**src/rtl/score_accumulator.sv**
```systemverilog
// rtl/score_accumulator.sv - multi-lane key grading with saturating score and combo counter
//
// Ports:
//   CLOCK          system clock, rising edge
//   RESET          asynchronous active-low reset
//   ENABLE         game active; grading only while high
//   CLEAR          synchronous clear of SCORE/COMBO, suppresses pulses that cycle
//   KEY[LANES]     debounced key level per lane
//   ROW1[LANES]    missed-row LED per lane
//   ROW2[LANES]    target-row LED per lane
//   CORRECT/OFF/WRONG[LANES]  registered one-cycle grade pulses
//   SCORE[SCORE_W] saturating running score
//   COMBO[COMBO_W] saturating consecutive-correct count
//
// Optional feature macro: COMBO_BONUS_EN (CORRECT worth +3 once COMBO >= COMBO_THRESH)
module score_accumulator #(
    parameter int LANES        = 4,
    parameter int SCORE_W      = 10,
    parameter int COMBO_W      = 6,
    parameter int COMBO_THRESH = 8
) (
    input  logic               CLOCK,
    input  logic               RESET,
    input  logic               ENABLE,
    input  logic               CLEAR,
    input  logic [LANES-1:0]   KEY,
    input  logic [LANES-1:0]   ROW1,
    input  logic [LANES-1:0]   ROW2,
    output logic [LANES-1:0]   CORRECT,
    output logic [LANES-1:0]   OFF,
    output logic [LANES-1:0]   WRONG,
    output logic [SCORE_W-1:0] SCORE,
    output logic [COMBO_W-1:0] COMBO
);

    // Lane counts need one spare bit so the zero-extension below is never empty.
    localparam int CNT_W = $clog2(LANES + 1) + 1;
    // Signed working width: score plus headroom for +-3*LANES.
    localparam int DW    = SCORE_W + 8;
    localparam int CSW   = COMBO_W + CNT_W;

    localparam logic signed [DW-1:0] SCORE_MAX = DW'((64'd1 << SCORE_W) - 64'd1);
    localparam logic [CSW-1:0]       COMBO_MAX = CSW'((64'd1 << COMBO_W) - 64'd1);

    if (LANES < 1 || LANES > 8 || COMBO_THRESH < 0) begin : g_bad_param
        $error("score_accumulator: LANES must be 1..8 and COMBO_THRESH non-negative");
    end

    logic [LANES-1:0]       key_q;
    logic [LANES-1:0]       press;
    logic [LANES-1:0]       hit_c, hit_o, hit_w;
    logic [CNT_W-1:0]       nc, no, nw;
    logic signed [DW-1:0]   nc_s, no_s, nw_s, delta, sum;
    logic [CSW-1:0]         csum;
    logic [SCORE_W-1:0]     score_nxt;
    logic [COMBO_W-1:0]     combo_nxt;
    logic                   grade;
    logic                   bonus;

    always_comb begin
        press = KEY & ~key_q;
        // CLEAR suppresses the pulses as well as the accumulator update.
        grade = ENABLE & ~CLEAR;
        hit_c = press & ROW2 & {LANES{grade}};
        hit_o = press & ~ROW2 & ROW1 & {LANES{grade}};
        hit_w = press & ~ROW2 & ~ROW1 & {LANES{grade}};

        nc = '0;
        no = '0;
        nw = '0;
        for (int i = 0; i < LANES; i++) begin
            nc = nc + CNT_W'(hit_c[i]);
            no = no + CNT_W'(hit_o[i]);
            nw = nw + CNT_W'(hit_w[i]);
        end

`ifdef COMBO_BONUS_EN
        // Uses the registered COMBO, i.e. the value before this edge's update.
        bonus = (32'(COMBO) >= 32'(COMBO_THRESH));
`else
        bonus = 1'b0;
`endif

        nc_s  = $signed(DW'(nc));
        no_s  = $signed(DW'(no));
        nw_s  = $signed(DW'(nw));
        delta = (nc_s <<< 1) + no_s - (nw_s <<< 1) + (bonus ? nc_s : '0);
        sum   = $signed(DW'(SCORE)) + delta;

        if (sum < 0) begin
            score_nxt = '0;
        end else if (sum > SCORE_MAX) begin
            score_nxt = '1;
        end else begin
            score_nxt = sum[SCORE_W-1:0];
        end

        // Any WRONG lane breaks the combo; OFF lanes are neutral.
        csum = CSW'(COMBO) + CSW'(nc);
        if (nw != '0) begin
            combo_nxt = '0;
        end else if (csum > COMBO_MAX) begin
            combo_nxt = '1;
        end else begin
            combo_nxt = csum[COMBO_W-1:0];
        end
    end

    always_ff @(posedge CLOCK or negedge RESET) begin
        if (!RESET) begin
            key_q   <= '0;
            CORRECT <= '0;
            OFF     <= '0;
            WRONG   <= '0;
            SCORE   <= '0;
            COMBO   <= '0;
        end else begin
            // Tracks KEY regardless of ENABLE/CLEAR so held keys never grade later.
            key_q   <= KEY;
            CORRECT <= hit_c;
            OFF     <= hit_o;
            WRONG   <= hit_w;
            if (CLEAR) begin
                SCORE <= '0;
                COMBO <= '0;
            end else begin
                SCORE <= score_nxt;
                COMBO <= combo_nxt;
            end
        end
    end

endmodule

```
**config.mk**
```make
export PLATFORM = ihp-sg13g2
export DESIGN_NAME = score_accumulator
export DESIGN_NICKNAME = d
export VERILOG_FILES = /design/src/rtl/score_accumulator.sv
export SDC_FILE = /design/constraint.sdc
export NUM_CORES = 1
export LEC_CHECK = 0
export BUFFER_PORTS_ARGS = -buffer_cell sg13g2_buf_2
export CAP_MARGIN = 20
export CORE_ASPECT_RATIO = 1.4
export CORE_MARGIN = 20
export CORE_UTILIZATION = 50
export DETAILED_ROUTE_END_ITERATION = 16
export PLACE_DENSITY = 0.73
export REMOVE_ABC_BUFFERS = 1
export SLEW_MARGIN = 20
export SYNTH_ARGS = -nofsm -noshare
export SYNTH_HDL_FRONTEND = slang
export SYNTH_SLANG_ARGS = --single-unit
export TNS_END_PERCENT = 5
```
**constraint.sdc**
```tcl
create_clock -name CLOCK -period 4.46 [get_ports CLOCK]
set_input_delay 0.446 -clock CLOCK [delete_from_list [all_inputs] [get_ports CLOCK]]
set_output_delay 0.446 -clock CLOCK [all_outputs]
set_load 0.05 [all_outputs]
```
* Yosys cells after proc, flatten, opt, wreduce, memory -nomap -nowiden
Index checks and enable logic that the tools add are counted.
** Word-level totals
- Register bits :: 32
- Input port bits :: 16
- Output and inout port bits :: 28
- Word-level logic and storage cells :: 42
** Cells by class
- Add/sub/neg operators :: 13
- $lt $le $gt $ge :: 3
- Mux-type cells :: 6
- Bitwise gates (word level) :: 13
- Reductions and logical operators :: 1
** Operators with widths (count)
- 4-bit AND :: 8
- 10-bit 2-to-1 mux :: 3
- 6-bit 2-to-1 mux :: 3
- 11-bit by 7-bit adder with 12-bit output :: 1
- 3-bit by 1-bit adder with 4-bit output :: 3
- 12-bit by 11-bit > comparator with 1-bit output, second input constant :: 1
- 12-bit by 1-bit less-than comparator with 1-bit output, second input constant :: 1
- 4-bit NOT :: 3
- 2-bit by 1-bit adder with 3-bit output :: 3
- 6-bit by 4-bit adder with 7-bit output :: 1
- 7-bit by 6-bit > comparator with 1-bit output, second input constant :: 1
- 6-bit by 5-bit subtractor with 7-bit output :: 1
- 1-bit by 1-bit adder with 2-bit output :: 3
- 5-bit by 4-bit adder with 6-bit output :: 1
- 4-bit nonzero test :: 1
- 1-bit AND :: 1
- 1-bit NOT :: 1

* Logic depth before layout (Yosys ltp)
Gate-level depths: netlist (run 1).
- Depth in word-level cells :: 15
- Mapped depth :: 14
- Gate-level depth less buffers :: 13

* Worst setup path before layout (run 1)
OpenSTA, ideal clock, no wires.
- Path type :: input to register
- From :: input CLEAR
- To :: register SCORE[7]
- Setup time :: 136 ps
- Arrival :: 2370 ps
- Data required time :: 4324 ps
- Path slack :: 1955 ps
- Cell stages on the path :: 12
- Path buffers :: 0
- Cells stage by stage :: nand2b_2 > nor4_2 > xnor2_1 > xnor2_1 > nand4_1 > a21o_1 > a221oi_1 > a21oi_2 > nor4_2 > nor2b_1 > nor3_1 > nor4_2
** Between the ends
- Elaborated cells on any way between the ends :: 22
- Classes of those cells :: add/sub: 12; order compare: 2; mux: 3; bitwise: 5
** RTL lines
- start, declared :: RTL line 25 : input logic CLEAR,
- 1-bit NOT * :: RTL line 63 : grade = ENABLE & ~CLEAR;
- 1-bit AND * :: RTL line 63
- 4-bit AND * :: RTL line 66 : hit_w = press & ~ROW2 & ~ROW1 & {LANES{grade}};
- via hit_w[1] :: RTL line 51 : logic [LANES-1:0] hit_c, hit_o, hit_w;
- 1-bit by 1-bit adder with 2-bit output * :: RTL line 74 : nw = nw + CNT_W'(hit_w[i]);
- 2-bit by 1-bit adder with 3-bit output * :: RTL line 74
- 3-bit by 1-bit adder with 4-bit output * :: RTL line 74
- 6-bit by 5-bit subtractor with 7-bit output * :: RTL line 87 : delta = (nc_s <<< 1) + no_s - (nw_s <<< 1) + (bonus ? nc_s : '0);
- 11-bit by 7-bit adder with 12-bit output * :: RTL line 88 : sum = $signed(DW'(SCORE)) + delta;
- 12-bit by 11-bit > comparator with 1-bit output :: RTL line 92 : end else if (sum > SCORE_MAX) begin
- 10-bit 2-to-1 mux :: RTL line 92
- 10-bit 2-to-1 mux * :: RTL line 90 : if (sum < 0) begin
- 10-bit 2-to-1 mux * :: RTL line 123 : if (CLEAR) begin
- end signal, assigned :: RTL line 127 : SCORE <= score_nxt;
- end, declared :: RTL line 32 : output logic [SCORE_W-1:0] SCORE,
The timed path passes the listed nets; every way through them passes the cells marked *.

* Worst setup path after layout (run 1)
Ends and elaborated chain as after synthesis.

==> results by group, run 1 <==
Die
  – Core Rows: 26
  – Full die area: 0.01582 mm^2
  – Starting Density: 51.51%
  – Die Y-Extent: 141.0 um
  – Chip width: 112.2 um
  – Num tapcells: 0
  – IO Pins: 44
  – Core area: 0.007076 mm^2

Clock tree
  – CTS buffer count: 9
  – Setup repair bufs after CTS: 0
  – H-tree levels: 3
  – CTS max path bufs: 2
  – Clock root buffer: buf_4
  – Worst skew pair latency: 0.22 ns
  – CTS clock-pin slew for the worst setup and hold paths: 0.04 ns
  – Num Clock Sinks: 32
  – CTS tree: built
  – # resized after CTS: 0
  – Hold_buf cts: 0

Setup path
  – Critical path buffer and inverter count: 2
  – Crit-path cells: buf_2 > nand2b_2 > buf_1 > nor4_2 > xnor2_1 > xnor2_1 > nand4_1 > a21o_1 > a221oi_1 > a21oi_2 > nor4_2 > nor2b_1 > nor3_1 > nor4_2
  – Crit Path Category: in2reg
  – FF-to-FF path depth: 12
  – Largest fanout on the critical path: 8
  – R2R Path Start: key_q[1]
  – CP required: 4.55 ns
  – Crit. path cell count: 14
  – Critical path startpoint category: input port
  – Crit path capture type: flip-flop
  – Critical path's most frequent cell: nor4_2
  – CP startpoint: CLEAR
  – Critical path's top delay family: simple AND/OR/NAND/NOR gates
  – Largest stage delay, worst path: 0.31 ns
  – Slowest cell on crit path: a221oi_1
  – Critical path arrival: 2.89 ns

Finish
  – Final core occ: 59.33%
  – Most frequent cells in the layout: buf_2 (43), dfrbpq_1 (32), nor2_1 (27)
  – Ant. Diodes: 0
  – Fillers: 398
  – Layout area overhead: 15.18%
  – Share of layout cells above drive strength 1: 20.42%
  – # nets final: 307
  – Leading cell type in the layout, fill and taps excluded: buf_2

STA
  – Tcrit/Tclk final: 62.96%
  – Clock Skew: 0.003781 ns
  – RSZ-0062 raised after global routing: false
  – Final setup viols: 0
  – TNS Setup: 0 ns
  – Period minus WS final: 2.808 ns
  – Final hold vios: 0
  – Maximum clock rate: 356.1 MHz
  – Max-fanout violation count: 0
  – Worst slew pin tran: 0.3878 ns
  – Slew headroom: 84.53%
  – Final max-slew violation count: 0
  – Hold_ws: 0.3106 ns

Power and ir drop
  – Sw Share: 18.88%
  – Pwr Density: 147.0 mW/mm^2
  – Logic pwr share: 12.0%
  – Max VDD drop: 0.001044 V
  – Sequential share of power: 65.5%
  – LEAKAGE: 196.3 nW
  – Tot Pwr: 0.0006171 W
  – Net Switching: 0.0001165 W
  – P_int: 0.0005004 W
  – Clk pwr share: 22.5%

Global route
  – Overflow after GRT: 0
  – Antenna violations before repair: 0
  – GR Util All Layers: 6.377%
  – Number of global-route vias before repair: 1763
  – Largest net degree at the start of global routing: 9
  – First-pass GRT wire length: 10970 um

Route
  – Initial DRC Count: 107
  – Antenna-violating nets left: 0
  – Remaining DRCs: 0
  – 1st-pass router iterations: 4
  – DR WL/cell: 23.80 um
  – Via count: 1815
  – Final WL: 6879 um
  – DR vias/cell: 6.280

Synth
  – Ys flop type: dfrbpq_1
  – Synthesis-stage register bit count: 32
  – Mapped Cells: 232
  – Number of distinct library cells after synthesis: 30
  – Synth Cell Area: 0.003645 mm^2
  – Synth top area share: 43.01%
  – Synth area leaders: dfrbpq_1 (43%), xnor2_1 (10%), nor2_1 (5.4%)
  – Register area share after synthesis: 43.01%
  – Yosys Warn Count: 1
  – Cell taking the most area after synthesis: dfrbpq_1
  – Post-Syn Area per Cell: 15.71 um^2

Job
  – Maxcap violations: 0

Placed design
  – Detail Placement HPWL: 5528 um
  – GP Congestion: 0.4935
  – Port bufs: 43

Min path
  – HP Class: reg2reg
  – Hold path depth: 2
  – Worst hold path startpoint: COMBO[5]

Outcome
  – Outcome: completed
layer usage:
layer   vias to the layer above  global-route usage [%]  routed length (um)
Metal5                        -                       0                   0
Metal3                       37                   8.936                2784
Metal2                      822                   17.73                3936
Metal4                        0                       0                 158
Metal1                      956                       -                   -
synthesized netlist by cell type, drive strengths merged (7+ instances only):
master and instances:
nor3 9, nand2 12, o21ai 13, dfrbpq 32
nor2b 10, nor4 9, nand3 8, xnor2 25
nand2b 7, a21oi 20, inv 12, nor2 27
flip-flops by register name, summed over array words and instances, names as in the netlist:
name / flops
SCORE: 10
COMBO: 6
CORRECT: 4
OFF: 4
WRONG: 4
key_q: 4
cell families after synthesis:
| kind of cell | synth area share [%] |
|---|---|
| and+or+nand+nor | 30.16 |
| xor gates and xnor gates | 10.75 |
| AOI/OAI and AO/OA | 11.70 |
| muxes | 1.493 |
| DFF | 43.01 |
| buffers and inverters | 2.887 |
power groups by stage:
stage | registers (W) | logic (W) | clock network, W
global placement | 0.000408 | 0.0000738 | 0
global route | 0.000404 | 0.0000808 | 0.000155
CTS | 0.000404 | 0.0000747 | 0.000143
floorplan | 0.000422 | 0.0000347 | 0
detailed placement | 0.000408 | 0.0000743 | 0
finish | 0.000404 | 0.0000742 | 0.000139
through the flow:
stage	setup WS [ns]	std cells	instance area, um^2
3_3_place_gp	1.523	280	4068
3_5_place_dp	1.433	280	4068
5_1_grt	1.402	289	4199
2_1_floorplan	1.826	227	3605
6_report	1.652	289	4199
4_1_cts	1.661	289	4199
layout make-up:
class / instances / area, um^2 / area share (%)
multi-input cells: 183 / 1972 / 46.97
repair buffers: 53 / 462.7 / 11.02
inverters: 12 / 65.32 / 1.556
flip-flops and latches: 32 / 1568 / 37.34
clock buffers: 9 / 130.6 / 3.112
final timing paths:
kind,to,slack [ns]
min reg2reg,COMBO[5],0.31
max reg2reg,SCORE[7],1.95
max in group asynchronous,COMBO[2],3.48
min in group asynchronous,SCORE[2],0.43
max,SCORE[7],1.65
min,COMBO[5],0.31
tightest hold or removal path, delay by kind of cell, from the launching register on:
kind,cells,cell delay [ns]
AO/OA/AOI/OAI,1,0.05
AND/OR/NAND/NOR,1,0.03
flip-flops,1,0.20
Power figures use the tool's default switching activity.
==> run 2: changes to the inputs <==
PLACE_DENSITY = 0.76   (was 0.73)
clock period = 2.3 ns   (was 4.46 ns; I/O delays follow)
==> results by group, run 2 (synthesized netlist as in run 1, its figures left out) <==
Finish
  – Top Registers: SCORE x10, COMBO x6 (unchanged)
  – Ant. Diodes: 0 (unchanged)
  – Share of layout cells above drive strength 1: 19.31% (was 20.42%)
  – Top reg by flops: SCORE (unchanged)
  – Leading cell type in the layout, fill and taps excluded: buf_2 (unchanged)
  – Final instance area: 0.004436 mm^2 (was 0.004199 mm^2)
  – # nets final: 339 (was 307)
  – Most frequent cells in the layout: buf_2 (46), buf_1 (39), dfrbpq_1 (32) (was buf_2 (43), dfrbpq_1 (32), nor2_1 (27))
  – Layout area overhead: 21.70% (was 15.18%)
  – Largest register FFs: 10 (unchanged)
  – Layout Cells excl Fill: 321 (was 289)

Global route
  – Overflow after GRT: 0 (unchanged)
  – Antenna violations before repair: 0 (unchanged)
  – Largest net degree at the start of global routing: 9 (unchanged)
  – GR Util All Layers: 6.298% (was 6.377%)
  – Number of global-route vias before repair: 1846 (was 1763)
  – First-pass GRT wire length: 10910 um (was 10970 um)

Route
  – Antenna-violating nets left: 0 (unchanged)
  – DR WL/cell: 21.91 um (was 23.80 um)
  – Metal4 wire length: 231 um (was 158 um)
  – Wire length on Metal2: 4214 um (was 3936 um)
  – Initial DRC Count: 109 (was 107)
  – Remaining DRCs: 0 (unchanged)
  – Via count: 1905 (was 1815)
  – DR vias/cell: 5.935 (was 6.280)
  – Final WL: 7034 um (was 6879 um)
  – 1st-pass router iterations: 4 (unchanged)
  – WL Metal3: 2587 um (was 2784 um)

STA
  – Hold_ws: 0.1086 ns (was 0.3106 ns)
  – Final hold vios: 0 (unchanged)
  – Period minus WS final: 2.157 ns
  – Worst slew pin tran: 0.3012 ns (was 0.3878 ns)
  – Tcrit/Tclk final: 93.78%
  – Slew headroom: 87.99% (was 84.53%)
  – Final setup viols: 0 (unchanged)
  – Max-fanout violation count: 0 (unchanged)
  – Clock Skew: 0.002880 ns (was 0.003781 ns)
  – Maximum clock rate: 463.6 MHz
  – RSZ-0062 raised after global routing: false (unchanged)
  – Final max-slew violation count: 0 (unchanged)
  – TNS Setup: 0 ns (unchanged)

Setup path
  – Crit. path cell count: 13 (was 14)
  – Crit-path cells: nand3b_1 > xnor2_1 > xnor2_1 > buf_1 > nand2_1 > nand4_1 > a21o_1 > a221oi_1 > buf_2 > a21oi_2 > o21ai_1 > mux2_1 > nor4_1 (was buf_2 > nand2b_2 > buf_1 > nor4_2 > xnor2_1 > xnor2_1 > nand4_1 > a21o_1 > a221oi_1 > a21oi_2 > nor4_2 > nor2b_1 > nor3_1 > nor4_2)
  – Crit Path Category: reg2reg (was in2reg)
  – CP startpoint: key_q[1] (was CLEAR)
  – Critical path arrival: 2.24 ns (was 2.89 ns)
  – Critical path's most frequent cell: xnor2_1 (was nor4_2)
  – R2R Path Start: key_q[1] (unchanged)
  – Critical path's top delay family: compound AO/OA/AOI/OAI gates (was simple AND/OR/NAND/NOR gates)
  – Slowest cell on crit path: mux2_1 (was a221oi_1)
  – Critical path buffer and inverter count: 2 (unchanged)
  – CP required: 2.38 ns (was 4.55 ns)
  – FF-to-FF path depth: 13 (was 12)
  – Largest fanout on the critical path: 4 (was 8)
  – Crit path capture type: flip-flop (unchanged)
  – Largest stage delay, worst path: 0.20 ns (was 0.31 ns)
  – Critical path startpoint category: flip-flop (was input port)

Clock tree
  – # resized after CTS: 0 (unchanged)
  – CTS tree: built (unchanged)
  – H-tree levels: 3 (unchanged)
  – CTS max path bufs: 2 (unchanged)
  – Worst skew pair latency: 0.22 ns (about the same)
  – Hold_buf cts: 0 (unchanged)
  – Num Clock Sinks: 32 (unchanged)
  – CTS clock-pin slew for the worst setup and hold paths: 0.04 ns (about the same)
  – CTS buffer count: 9 (unchanged)
  – Clock root buffer: buf_4 (unchanged)

Die
  – Core area: 0.007076 mm^2 (unchanged)
  – Starting Density: 51.51% (unchanged)
  – Num tapcells: 0 (unchanged)
  – Chip width: 112.2 um (unchanged)
  – Core Rows: 26 (unchanged)
  – IO Pins: 44 (unchanged)
  – Full die area: 0.01582 mm^2 (unchanged)
  – Die Y-Extent: 141.0 um (unchanged)

Min path
  – Worst hold path startpoint: KEY[3] (was COMBO[5])
  – HP Class: in2reg (was reg2reg)
  – Hold path depth: 1 (was 2)

Power and ir drop
  – Max VDD drop: 0.001839 V (was 0.001044 V)
  – LEAKAGE: 186.9 nW (was 196.3 nW)
  – Pwr Density: 271.1 mW/mm^2 (was 147.0 mW/mm^2)

Job
  – Maxcap violations: 0 (unchanged)

Placed design
  – Port bufs: 43 (unchanged)
  – Placed Area: 0.004287 mm^2 (was 0.004068 mm^2)
  – Detail Placement HPWL: 5743 um (was 5528 um)
  – GP Congestion: 0.5042 (was 0.4935)
  – Placed Cells: 310 (was 280)

Outcome
  – Outcome: completed (unchanged)
[run 2: area by class of cell]
type / count / area, um^2
flip-flops and latches: 32 / 1568
fillers: 378 / 2640
multi-input cells: 183 / 1972
clock buffers: 9 / 130.6
repair buffers: 85 / 700.4
inverters: 12 / 65.32
[run 2: timing repair]
item                                    CTS  global route
endpoints found under the hold margin     0             0
endpoints found under the setup margin    0             9
setup buffers                             0             2
[run 2: path summary, 6_finish.rpt]
path | slack, ns | to
min in group asynchronous | 0.21 | SCORE[7]
min | 0.11 | key_q[3]
max reg2reg | 0.14 | SCORE[8]
max | 0.14 | SCORE[8]
min reg2reg | 0.32 | COMBO[5]
max in group asynchronous | 1.56 | CORRECT[1]
[run 2: report_power, final]
| part | internal (W) | switching [W] |
|---|---|---|
| sequential | 0.000773 | 0.0000105 |
| clock | 0.000143 | 0.000125 |
| combinational | 0.0000591 | 0.0000918 |
| total | 0.000975 | 0.000227 |
[run 2: worst register-to-register path, stage by stage (launching register included)]
cell      delay (ns)
dfrbpq_1        0.19
nand3b_1        0.16
xnor2_1         0.15
xnor2_1         0.15
buf_1           0.11
nand2_1         0.05
nand4_1         0.19
a21o_1          0.16
a221oi_1        0.14
buf_2           0.13
a21oi_2         0.09
o21ai_1         0.17
mux2_1          0.20
nor4_1          0.14
[run 2: layer usage]
| metal | global-route usage (%) | part of all wire, % |
|---|---|---|
| Metal5 | 0 | 0 |
| Metal4 | 0 | 3.3 |
| Metal3 | 7.992 | 37 |
| Metal2 | 18.62 | 60 |
[run 2: metrics by stage]
step                util (%)  setup WS (ns)  total power, W
floorplan                  -        -0.1184       0.0008848
global placement       60.59        0.01385       0.0009404
detailed placement     60.59       -0.05651       0.0009421
CTS                    62.44        0.07433        0.001211
global route           62.69        0.01832        0.001247
finish                 62.69         0.1431        0.001203
==> run 3: changes to the inputs <==
BUFFER_PORTS_ARGS = default   (was -buffer_cell sg13g2_buf_2)
CORE_MARGIN = default   (was 20)
CORE_UTILIZATION = 56   (was 50)
DONT_BUFFER_PORTS = 1   (was default)
==> results by group, run 3 (synthesized netlist as in run 1, its figures left out) <==
Finish
  – Final core occ: 66.46% (was 62.69%)
  – Largest register FFs: 10 (unchanged)
  – Top reg by flops: SCORE (unchanged)
  – Ant. Diodes: 0 (unchanged)
  – Area of the multi-input gates: 0.001981 mm^2 (was 0.001972 mm^2)
  – # nets final: 296 (was 339)
  – Share of layout cells above drive strength 1: 7.914% (was 19.31%)
  – Fillers: 322 (was 378)
  – Top Registers: SCORE x10, COMBO x6 (unchanged)
  – Layout area overhead: 11.95% (was 21.70%)
  – FF/Latch Area: 0.001568 mm^2 (unchanged)
  – Most frequent cells in the layout: buf_1 (36), dfrbpq_1 (32), nor2_1 (27) (was buf_2 (46), buf_1 (39), dfrbpq_1 (32))
  – Leading cell type in the layout, fill and taps excluded: buf_1 (was buf_2)

Route
  – Final WL: 6612 um (was 7034 um)
  – Antenna-violating nets left: 0 (unchanged)
  – 1st-pass router iterations: 4 (unchanged)
  – DR vias/cell: 6.446 (was 5.935)
  – Initial DRC Count: 95 (was 109)
  – Remaining DRCs: 0 (unchanged)
  – DR WL/cell: 23.78 um (was 21.91 um)
  – Via count: 1792 (was 1905)

STA
  – Period minus WS final: 2.172 ns (was 2.157 ns)
  – Clock Skew: 0.006469 ns (was 0.002880 ns)
  – Maximum clock rate: 460.4 MHz (was 463.6 MHz)
  – Final setup viols: 0 (unchanged)
  – Worst slew pin tran: 0.3395 ns (was 0.3012 ns)
  – Tcrit/Tclk final: 94.43% (was 93.78%)
  – Final max-slew violation count: 0 (unchanged)
  – RSZ-0062 raised after global routing: true (was false)
  – Final WS setup: 0.1281 ns (was 0.1431 ns)
  – Final hold vios: 0 (unchanged)
  – Slew headroom: 86.46% (was 87.99%)
  – Max-fanout violation count: 0 (unchanged)

Clock tree
  – CTS buffer count: 9 (unchanged)
  – Num Clock Sinks: 32 (unchanged)
  – Worst skew pair latency: 0.22 ns (about the same)
  – CTS max path bufs: 2 (unchanged)
  – Clock root buffer: buf_4 (unchanged)
  – CTS clock-pin slew for the worst setup and hold paths: 0.04 ns (about the same)
  – CTS tree: built (unchanged)
  – H-tree levels: 3 (unchanged)

Job
  – Maxcap violations: 0 (unchanged)

Die
  – Num tapcells: 0 (unchanged)
  – IO Pins: 44 (unchanged)
  – Die Y-Extent: 130.5 um (was 141.0 um)
  – Core area: 0.006140 mm^2 (was 0.007076 mm^2)
  – Chip width: 103.2 um (was 112.2 um)
  – Core Rows: 24 (was 26)
  – Full die area: 0.01346 mm^2 (was 0.01582 mm^2)
  – Starting Density: 59.37% (was 51.51%)

Power and ir drop
  – Sw Share: 17.91% (was 18.90%)
  – Net Switching: 0.0002104 W (was 0.0002273 W)
  – Sequential share of power: 68.6% (was 65.2%)
  – LEAKAGE: 143.1 nW (was 186.9 nW)
  – Max VDD drop: 0.001728 V (was 0.001839 V)
  – Pwr Density: 287.9 mW/mm^2 (was 271.1 mW/mm^2)
  – Clk pwr share: 22.7% (was 22.3%)
  – P_int: 0.0009641 W (was 0.0009750 W)
  – Logic pwr share: 8.7% (was 12.6%)

Min path
  – HP Class: in2reg (unchanged)

Placed design
  – Dpl ws: -0.06679 ns (was -0.05651 ns)
  – Port bufs: 0 (was 43)
  – Detail Placement HPWL: 5133 um (was 5743 um)
  – GP Congestion: 0.4854 (was 0.5042)

Global route
  – Overflow after GRT: 0 (unchanged)
  – Number of global-route vias before repair: 1667 (was 1846)
  – First-pass GRT wire length: 10680 um (was 10910 um)
  – Largest net degree at the start of global routing: 33 (was 9)
  – Antenna violations before repair: 0 (unchanged)
  – GR Util All Layers: 7.288% (was 6.298%)

Outcome
  – Outcome: completed (unchanged)

Setup path
  – CP required: 2.39 ns (was 2.38 ns)
  – Critical path arrival: 2.26 ns (was 2.24 ns)
  – Crit Path Category: reg2reg (unchanged)
  – Largest fanout on the critical path: 8 (was 4)
  – Critical path startpoint category: flip-flop (unchanged)
  – Crit path capture type: flip-flop (unchanged)
==> run 3: cell types whose count changed in the layout (fill, tap and decap cells not counted) <==
| cell | delta |
|---|---|
| buf_2 | -43 |
| buf_4 | +1 |
| nand2_1 | -1 |
| dlygate4sd3_1 | +2 |
| nand2_2 | +1 |
| a21oi_2 | +1 |
| a21oi_1 | -1 |
| buf_1 | -3 |
==> run 3: critical path, cell delays in order, from the launching register on <==
cell and delay [ns]:
dfrbpq_1 0.18, nand3b_1 0.17, xnor2_1 0.14, xnor2_1 0.16, buf_1 0.11, or3_1 0.13
a21o_1 0.13, a21o_1 0.12, a221oi_1 0.14, buf_2 0.13, buf_1 0.07, nor2_1 0.05
nor2_1 0.09, nand2_2 0.06, o21ai_1 0.14, buf_4 0.16, a221oi_1 0.04
==> run 3: final timing paths <==
check,start,endpoint,slack (ns),cells after the start
max,key_q[2],SCORE[6],0.13,16
min,KEY[1],key_q[1],0.03,0
max reg2reg,key_q[2],SCORE[6],0.13,16
min reg2reg,SCORE[6],SCORE[6],0.38,1
max in group asynchronous,RESET,SCORE[2],2.15,0
min in group asynchronous,RESET,OFF[3],0.10,0
==> run 3: routing by layer <==
metal	track usage [%]	wire [um]
Metal2	20.74	3747
Metal3	9.671	2540
Metal4	0.1779	320
Metal5	0	4
==> run 3: power groups by stage <==
stage | combinational, W | clock, W | sequential [W]
after floorplan | 0.0000673 | 0 | 0.000817
after global placement | 0.0000926 | 0 | 0.000814
after detailed placement | 0.0000935 | 0 | 0.000814
after CTS | 0.0000940 | 0.000274 | 0.000806
after global routing | 0.000114 | 0.000301 | 0.000807
final | 0.000103 | 0.000266 | 0.000806
==> run 3: final cells by class <==
class / instances / area share (%)
Sequential cell: 32 / 38.42
Clock buffer: 9 / 3.201
Multi-Input combinational cell: 183 / 48.55
Inverter: 12 / 1.601
Timing Repair Buffer: 42 / 8.226
==> run 3: per-stage QoR <==
stage	instances	cell area [um^2]	power (W)	setup TNS [ns]	hold WS [ns]
floorplan	227	3605	0.0008848	-0.8401	0.2622
global route	278	4081	0.001222	-0.5024	0.0002265
CTS	263	3934	0.001174	0	0.02492
global placement	254	3803	0.0009068	-0.01432	0.2627
detailed placement	254	3803	0.0009078	-0.3155	0.2628
finish	278	4081	0.001175	0	0.03396
==> run 3: timing repair <==
item                                   CTS  global route
hold buffers                             0             2
gates resized for setup                  0             3
endpoints found under the hold margin    0             2
setup buffers                            0            13
setup endpoints to repair                0            10
